`src/rtl/swap_pkg.sv`:
```
// swap_pkg
// Shared definitions for the swap/copy memory engine:
//   - cmd_op encodings (NOP, SWAP, COPY, reserved)
//   - FSM state type used by swap_mem_engine
// No ports; imported by the engine.
package swap_pkg;

    localparam logic [1:0] OP_NOP  = 2'b00;
    localparam logic [1:0] OP_SWAP = 2'b01;
    localparam logic [1:0] OP_COPY = 2'b10;
    localparam logic [1:0] OP_RSVD = 2'b11;

    typedef enum logic [2:0] {
        ST_IDLE = 3'd0,
        ST_RD   = 3'd1,
        ST_WR_A = 3'd2,
        ST_WR_B = 3'd3,
        ST_DONE = 3'd4,
        ST_ERR  = 3'd5
    } state_t;

endpackage

```
`src/rtl/swap_mem_engine_if.sv`:
```
// swap_mem_engine_if
// Bundles the host write port, host read port and command/status signals
// of the swap/copy memory engine.
//   master : host side (drives we/addr_w/data_w, addr_r, cmd_*)
//   slave  : engine side (drives wr_ready, data_r, cmd_ready, busy, done, err)
interface swap_mem_engine_if #(
    parameter int ADDR_WIDTH = 7,
    parameter int DATA_WIDTH = 8
);
    logic                  we;
    logic [ADDR_WIDTH-1:0] addr_w;
    logic [DATA_WIDTH-1:0] data_w;
    logic                  wr_ready;
    logic [ADDR_WIDTH-1:0] addr_r;
    logic [DATA_WIDTH-1:0] data_r;
    logic                  cmd_valid;
    logic                  cmd_ready;
    logic [1:0]            cmd_op;
    logic [ADDR_WIDTH-1:0] cmd_addr_a;
    logic [ADDR_WIDTH-1:0] cmd_addr_b;
    logic                  busy;
    logic                  done;
    logic                  err;

    modport master (
        output we, addr_w, data_w, addr_r,
        output cmd_valid, cmd_op, cmd_addr_a, cmd_addr_b,
        input  wr_ready, data_r, cmd_ready, busy, done, err
    );

    modport slave (
        input  we, addr_w, data_w, addr_r,
        input  cmd_valid, cmd_op, cmd_addr_a, cmd_addr_b,
        output wr_ready, data_r, cmd_ready, busy, done, err
    );

endinterface

```
`src/rtl/swap_reg_array.sv`:
```
// swap_reg_array
// DEPTH-word register file with one synchronous write port, two
// asynchronous read ports and an asynchronous clear of every word.
//   clk, reset_n        : clock, async active-low clear
//   we, addr_w, data_w  : write port (out-of-range addresses ignored)
//   addr_0 / data_0     : read port 0 (0 when out of range)
//   addr_1 / data_1     : read port 1 (0 when out of range)
module swap_reg_array #(
    parameter int ADDR_WIDTH = 7,
    parameter int DATA_WIDTH = 8,
    parameter int DEPTH      = 2**ADDR_WIDTH
) (
    input  logic                  clk,
    input  logic                  reset_n,
    input  logic                  we,
    input  logic [ADDR_WIDTH-1:0] addr_w,
    input  logic [DATA_WIDTH-1:0] data_w,
    input  logic [ADDR_WIDTH-1:0] addr_0,
    output logic [DATA_WIDTH-1:0] data_0,
    input  logic [ADDR_WIDTH-1:0] addr_1,
    output logic [DATA_WIDTH-1:0] data_1
);

    logic [DATA_WIDTH-1:0] mem [DEPTH];

    always_ff @(posedge clk or negedge reset_n) begin
        if (!reset_n) begin
            for (int i = 0; i < DEPTH; i++) begin
                mem[i] <= '0;
            end
        end else if (we && (32'(addr_w) < DEPTH)) begin
            mem[addr_w] <= data_w;
        end
    end

    assign data_0 = (32'(addr_0) < DEPTH) ? mem[addr_0] : '0;
    assign data_1 = (32'(addr_1) < DEPTH) ? mem[addr_1] : '0;

endmodule

```
`src/rtl/swap_mem_engine.sv`:
```
// swap_mem_engine
// Host-writable register memory with a command engine that swaps two words
// or copies word A to word B.
//   clk      : clock, all state on rising edge
//   reset_n  : async active-low reset (state IDLE, memory and temps cleared)
//   bus      : swap_mem_engine_if.slave -- host write/read ports, command
//              handshake (cmd_valid/cmd_ready/cmd_op/cmd_addr_a/cmd_addr_b)
//              and status (busy, done, err)
// Build option: define SWAP_COPY_EN to enable the COPY op; otherwise op 10
// is rejected like the reserved op.
module swap_mem_engine
    import swap_pkg::*;
#(
    parameter int ADDR_WIDTH = 7,
    parameter int DATA_WIDTH = 8,
    parameter int DEPTH      = 2**ADDR_WIDTH
) (
    input  logic             clk,
    input  logic             reset_n,
    swap_mem_engine_if.slave bus
);

    state_t                state;
    state_t                state_next;
    logic [1:0]            op_q;
    logic [ADDR_WIDTH-1:0] addr_a_q;
    logic [ADDR_WIDTH-1:0] addr_b_q;
    logic [DATA_WIDTH-1:0] tmp_a;
    logic [DATA_WIDTH-1:0] tmp_b;

    logic                  op_legal;
    logic                  cmd_legal;
    logic                  idle;
    logic                  mem_we;
    logic [ADDR_WIDTH-1:0] mem_addr_w;
    logic [DATA_WIDTH-1:0] mem_data_w;
    logic [ADDR_WIDTH-1:0] fsm_rd_addr;
    logic [DATA_WIDTH-1:0] fsm_rd_data;

    // Read port 0 serves the host; read port 1 belongs to the FSM.
    swap_reg_array #(
        .ADDR_WIDTH (ADDR_WIDTH),
        .DATA_WIDTH (DATA_WIDTH),
        .DEPTH      (DEPTH)
    ) u_array (
        .clk     (clk),
        .reset_n (reset_n),
        .we      (mem_we),
        .addr_w  (mem_addr_w),
        .data_w  (mem_data_w),
        .addr_0  (bus.addr_r),
        .data_0  (bus.data_r),
        .addr_1  (fsm_rd_addr),
        .data_1  (fsm_rd_data)
    );

    // Command legality: both addresses implemented and a supported op.
    always_comb begin
`ifdef SWAP_COPY_EN
        op_legal = (bus.cmd_op != OP_RSVD);
`else
        op_legal = (bus.cmd_op == OP_NOP) || (bus.cmd_op == OP_SWAP);
`endif
        cmd_legal = op_legal
                 && (32'(bus.cmd_addr_a) < DEPTH)
                 && (32'(bus.cmd_addr_b) < DEPTH);
    end

    always_ff @(posedge clk or negedge reset_n) begin
        if (!reset_n) begin
            state <= ST_IDLE;
        end else begin
            state <= state_next;
        end
    end

    always_comb begin
        state_next = state;
        case (state)
            ST_IDLE: begin
                if (bus.cmd_valid) begin
                    if (!cmd_legal)               state_next = ST_ERR;
                    else if (bus.cmd_op == OP_NOP) state_next = ST_DONE;
                    else                          state_next = ST_RD;
                end
            end
`ifdef SWAP_COPY_EN
            ST_RD:   state_next = (op_q == OP_SWAP) ? ST_WR_A : ST_WR_B;
`else
            ST_RD:   state_next = ST_WR_A;
`endif
            ST_WR_A: state_next = ST_WR_B;
            ST_WR_B: state_next = ST_DONE;
            ST_DONE: state_next = ST_IDLE;
            ST_ERR:  state_next = ST_IDLE;
            default: state_next = ST_IDLE;
        endcase
    end

    // With only one FSM read port, a SWAP reads B in RD and A in WR_A.
    // Host writes are blocked while busy, so the value of A seen in WR_A
    // (before that edge's write lands) is the same as in RD.
    always_comb begin
        idle        = (state == ST_IDLE);
        mem_we      = idle && bus.we && (32'(bus.addr_w) < DEPTH);
        mem_addr_w  = bus.addr_w;
        mem_data_w  = bus.data_w;
        fsm_rd_addr = addr_a_q;
        case (state)
            ST_RD: begin
                fsm_rd_addr = (op_q == OP_SWAP) ? addr_b_q : addr_a_q;
            end
            ST_WR_A: begin
                mem_we     = 1'b1;
                mem_addr_w = addr_a_q;
                mem_data_w = tmp_b;
            end
            ST_WR_B: begin
                mem_we     = 1'b1;
                mem_addr_w = addr_b_q;
                mem_data_w = tmp_a;
            end
            default: ;
        endcase
        bus.wr_ready  = idle;
        bus.cmd_ready = idle;
        bus.busy      = !idle;
        bus.done      = (state == ST_DONE);
        bus.err       = (state == ST_ERR);
    end

    // Command latching and operand temporaries.
    always_ff @(posedge clk or negedge reset_n) begin
        if (!reset_n) begin
            op_q     <= OP_NOP;
            addr_a_q <= '0;
            addr_b_q <= '0;
            tmp_a    <= '0;
            tmp_b    <= '0;
        end else begin
            if (idle && bus.cmd_valid) begin
                op_q     <= bus.cmd_op;
                addr_a_q <= bus.cmd_addr_a;
                addr_b_q <= bus.cmd_addr_b;
            end
            if (state == ST_RD) begin
                if (op_q == OP_SWAP) tmp_b <= fsm_rd_data;
                else                 tmp_a <= fsm_rd_data;
            end
            if (state == ST_WR_A) begin
                tmp_a <= fsm_rd_data;
            end
        end
    end

endmodule

```
`src/flat_wrapper.sv`:
```
// flat-port wrapper written by rule: the top's interface ports become plain ports
module swap_mem_engine_flat import swap_pkg::*;
#(
    parameter int ADDR_WIDTH = 7,
    parameter int DATA_WIDTH = 8,
    parameter int DEPTH      = 2**ADDR_WIDTH
)
  (clk, reset_n, bus_we, bus_addr_w, bus_data_w, bus_addr_r, bus_cmd_valid, bus_cmd_op, bus_cmd_addr_a, bus_cmd_addr_b, bus_wr_ready, bus_data_r, bus_cmd_ready, bus_busy, bus_done, bus_err);
  swap_mem_engine_if #(.ADDR_WIDTH(ADDR_WIDTH), .DATA_WIDTH(DATA_WIDTH)) bus_i ();
  input  logic clk;
  input  logic reset_n;
  input wire logic [$bits(bus_i.we)-1:0] bus_we;
  input wire logic [$bits(bus_i.addr_w)-1:0] bus_addr_w;
  input wire logic [$bits(bus_i.data_w)-1:0] bus_data_w;
  input wire logic [$bits(bus_i.addr_r)-1:0] bus_addr_r;
  input wire logic [$bits(bus_i.cmd_valid)-1:0] bus_cmd_valid;
  input wire logic [$bits(bus_i.cmd_op)-1:0] bus_cmd_op;
  input wire logic [$bits(bus_i.cmd_addr_a)-1:0] bus_cmd_addr_a;
  input wire logic [$bits(bus_i.cmd_addr_b)-1:0] bus_cmd_addr_b;
  output wire logic [$bits(bus_i.wr_ready)-1:0] bus_wr_ready;
  output wire logic [$bits(bus_i.data_r)-1:0] bus_data_r;
  output wire logic [$bits(bus_i.cmd_ready)-1:0] bus_cmd_ready;
  output wire logic [$bits(bus_i.busy)-1:0] bus_busy;
  output wire logic [$bits(bus_i.done)-1:0] bus_done;
  output wire logic [$bits(bus_i.err)-1:0] bus_err;
  assign bus_i.we = bus_we;
  assign bus_i.addr_w = bus_addr_w;
  assign bus_i.data_w = bus_data_w;
  assign bus_i.addr_r = bus_addr_r;
  assign bus_i.cmd_valid = bus_cmd_valid;
  assign bus_i.cmd_op = bus_cmd_op;
  assign bus_i.cmd_addr_a = bus_cmd_addr_a;
  assign bus_i.cmd_addr_b = bus_cmd_addr_b;
  assign bus_wr_ready = bus_i.wr_ready;
  assign bus_data_r = bus_i.data_r;
  assign bus_cmd_ready = bus_i.cmd_ready;
  assign bus_busy = bus_i.busy;
  assign bus_done = bus_i.done;
  assign bus_err = bus_i.err;
  swap_mem_engine #(.ADDR_WIDTH(ADDR_WIDTH), .DATA_WIDTH(DATA_WIDTH), .DEPTH(DEPTH)) u_core (.clk(clk), .reset_n(reset_n), .bus(bus_i));
endmodule
```
`config.mk`:
```
export PLATFORM = asap7
export DESIGN_NAME = swap_mem_engine_flat
export DESIGN_NICKNAME = d
export VERILOG_FILES = /design/src/rtl/swap_pkg.sv /design/src/rtl/swap_mem_engine_if.sv /design/src/rtl/swap_reg_array.sv /design/src/rtl/swap_mem_engine.sv /design/src/flat_wrapper.sv
export SDC_FILE = /design/constraint.sdc
export NUM_CORES = 2
export LEC_CHECK = 0
export BUFFER_PORTS_ARGS = -buffer_cell BUFx2_ASAP7_75t_R
export CORE_UTILIZATION = 65
export CORNER = BC
export CTS_CLUSTER_SIZE = 8
export DETAILED_ROUTE_END_ITERATION = 8
export GPL_ROUTABILITY_DRIVEN = 0
export GPL_TIMING_DRIVEN = 0
export HOLD_SLACK_MARGIN = 5.0
export PLACE_DENSITY = 0.85
export SKIP_LAST_GASP = 1
export SYNTH_ARGS = -nofsm -noshare
export SYNTH_HDL_FRONTEND = slang
export SYNTH_HIERARCHICAL = 1
export SYNTH_MINIMUM_KEEP_SIZE = 0
export SYNTH_SLANG_ARGS = --single-unit
```
`constraint.sdc`:
```
# times in ps, capacitances in fF
create_clock -name clk -period 610 [get_ports clk]
set_clock_uncertainty 15 [all_clocks]
set_input_delay 61 -clock clk [delete_from_list [all_inputs] [get_ports clk]]
set_output_delay 61 -clock clk [all_outputs]
set_load 2 [all_outputs]
```
==> results.py <==
metrics = {
    "drt": {
        "drt_wl_total_um": 44700,
        "via_count": 95481,
        "wl_per_cell_um": 4.89,
        "ant_nets": 0,
        "drt_iter0_markers": 5012,
        "vias_per_cell": 10.4,
        "drc": 0,
        "dr.pass1.iters": 7,
    },
    "global_routing": {
        "grt_use_total": 0.309,
        "grt_max_degree": 120,
        "first_global_vias": 75631,
        "grt_pass1_wl_um": 57900,
        "overflow": 0,
    },
    "clocking": {
        "cts_tree": "built",
        "clk_path_buf_depth": 3,
        "cts.sinks": 1059,
        "numCtsBuffers": 150,
        "insertion_delay_ps": 101,
        "path_clk_slew_ps": 8,
        "cts_max_level": 4,
        "cts_root_buf": "BUFx8",
    },
    "finish": {
        "mostFrequentLayoutCell": "AO21x1",
        "fin_util": 0.737,
        "drive_gt1_frac": 0.306,
        "fin_nets": 8815,
        "fill_cells": 7290,
        "final_cell_mix": "AO21x1, DFFASRHQNx1, TIEHIx1, NAND2x1, OA211x2",
        "seq_area_sq_um": 401,
        "fin_area_sq_um": 1100,
        "antenna_cells": 0,
        "area_growth_pct": 12.6,
        "multi_input_area_sq_um": 503,
    },
    "timing": {
        "finalMaxSlewViolations": 44,
        "hold_viol_final": 0,
        "rsz0062_at_grt": "no",
        "max_slew.worst_pin.slew_ps": 378,
        "fin_crit_sh": 0.885,
        "setup_tns_ps": 0,
        "worst_slack_ps": 70.4,
        "fmax_mhz": 1850,
        "slew_headroom": -0.180,
        "finalSetupViolCount": 0,
        "period_needed_ps": 540,
    },
    "placed_design": {
        "dpl.hpwl_um": 31400,
        "dp_slack_ps": 107,
        "placed_area_sq_um": 1050,
        "port_buffers": 52,
    },
    "floorplan": {
        "initial_core_util": 0.655,
        "io_pins": 55,
        "core_sq_um": 1500,
        "rows": 143,
        "die_area_sq_um": 1670,
        "die_height_um": 40.9,
        "dieWidth_um": 40.9,
    },
    "critical_path": {
        "reg2reg_to": "u_core/tmp_a[7]$_DFFE_PN0P_",
        "timing.rr.start": "u_core/state[0]$_DFFE_PN0P_",
        "start_kind": "register",
        "path_class": "register to register",
        "end_kind": "register",
        "endpoint": "u_core/tmp_a[7]$_DFFE_PN0P_",
        "reg2regPathDepth": 17,
        "r2r_slack_ps": 70,
        "cp_max_fo": 10,
        "cp.arrival_ps": 614,
        "startpoint": "u_core/state[0]$_DFFE_PN0P_",
        "required_ps": 684,
    },
    "min_path": {
        "hold_class": "primary input to register",
    },
    "synthesis": {
        "syn_inst": 7411,
        "avgSynthCellArea_sq_um": 0.132,
        "synth_cell_types": 37,
        "ys_seq_area_frac": 0.409,
        "synth_seq_cells": 1059,
        "syn-cell-area_sq_um": 981,
        "yosysWarnings": 34,
    },
    "pwr": {
        "power_density_nw_per_um2": 16100,
        "p_leak_nw": 632,
        "ir_drop_mv": 6.77,
    },
    "run_status": {
        "status": "complete, but fails checks",
        "violations": "slew limit",
    },
    "job": {
        "maxCapViolCount": 0,
    },
}
how the worst min path moves through the flow:
stage,start,endpoint,slack [ps],depth (start not counted)
floorplan,u_core/u_array/mem[985]$_DFFE_PN0P_,u_core/u_array/mem[985]$_DFFE_PN0P_,26,1
global placement,u_core/u_array/mem[985]$_DFFE_PN0P_,u_core/u_array/mem[985]$_DFFE_PN0P_,29,1
detailed placement,u_core/u_array/mem[985]$_DFFE_PN0P_,u_core/u_array/mem[985]$_DFFE_PN0P_,30,1
CTS,bus_data_w[4],u_core/u_array/mem[4]$_DFFE_PN0P_,6,5
global route,bus_cmd_valid,u_core/state[2]$_DFFE_PN0P_,10,6
finish,bus_cmd_valid,u_core/state[2]$_DFFE_PN0P_,16,6
final cells by class:
class	instances	area share
clock buffers	155	0.0449
flip-flops and latches	1059	0.363
inverters	457	0.0182
repair buffers	153	0.0133
multi-input cells	5159	0.455
clock inverters	9	0.00240
well taps	358	0.00945
tie cells	1059	0.0419
plain buffers	734	0.0511
synth_stat cells:
library cell	n	area share
INVx2	3	0.00018
BUFx6f	18	0.0027
NOR2x1	786	0.070
AND5x2	1	0.00030
TIEHIx1	2	0.000089
OR4x1	200	0.021
AO21x2	8	0.00083
OA211x2	837	0.099
AO32x1	2	0.00024
BUFx4f	13	0.0015
OR5x1	3	0.00036
OR2x2	205	0.018
OA22x2	7	0.0010
AO21x1	1126	0.10
AND3x4	1	0.00021
AND3x1	241	0.021
AOI21x1	2	0.00024
AND4x1	10	0.0010
AND2x4	1	0.00015
AND2x2	286	0.025
NAND2x1	865	0.077
BUFx3	61	0.0054
DFFASRHQNx1	1059	0.41
INVx6	1	0.00012
OA21x2	267	0.028
INVx1	452	0.020
BUFx2	641	0.048
BUFx12f	1	0.00027
OA33x2	11	0.0016
INVx3	1	0.000074
AO221x1	17	0.0025
AOI211x1	189	0.034
AO31x2	2	0.00048
OA221x2	4	0.00095
OAI21x1	12	0.0014
OAI22x1	1	0.00015
OR3x1	75	0.0067
state kept, by name, summed over array words and instances (netlist names):
register / count
u_core/u_array/mem: 1024
u_core/tmp_a: 8
u_core/tmp_b: 8
u_core/addr_a_q: 7
u_core/addr_b_q: 7
u_core/state: 3
u_core/op_q: 2
metal layers:
layer | routed length, um | global-route usage | part of all wire
M7 | 121 | 0.00375 | 0.0027
M2 | 8610 | 0.550 | 0.19
M4 | 11700 | 0.273 | 0.26
M6 | 1370 | 0.0161 | 0.031
M3 | 17200 | 0.518 | 0.38
M5 | 5740 | 0.212 | 0.13
report_power, final:
group / internal [mW] / switching (mW) / leakage (nW) / total, mW
sequential: 4.07 / 1.17 / 133 / 5.24
clock: 2.32 / 1.27 / 51.9 / 3.58
combinational: 3.86 / 5.12 / 447 / 8.97
total: 10.2 / 7.56 / 632 / 17.8
kinds of logic after synthesis:
kind of cell / count (synthesis) / share of synthesized area
compound gates: 2485 / 0.271
buf+inv: 1191 / 0.0781
other cells: 2 / 0.0000891
flops: 1059 / 0.409
simple gates: 2674 / 0.242
timing repair:
action / in CTS / in global routing
hold buffers: 91 / 0
setup buffers: 0 / 0
hold endpoints to repair: 153 / 0
metrics by stage:
step | hold WS, ps | total power, mW | cells
after floorplan | 25.6 | 11.5 | 8468
after global placement | 29.4 | 13.7 | 8878
after detailed placement | 30.4 | 13.5 | 8888
after CTS | 6.43 | 17.1 | 9143
after global routing | 10.2 | 17.7 | 9143
final | 15.7 | 17.8 | 9143
worst max-delay path, cell delays in order (launching register included):
cell	delay (ps)
DFFASRHQNx1	41
BUFx6f	19
INVx6	10
AND5x2	26
BUFx2	29
NAND2x1	10
OA21x2	17
BUFx3	20
INVx1	46
BUFx2	48
BUFx2	42
AOI211x1	24
OR4x1	33
AND3x1	15
OR4x1	36
AND3x1	26
OA211x2	33
AO21x2	18
(Power assumes the default switching activity.)
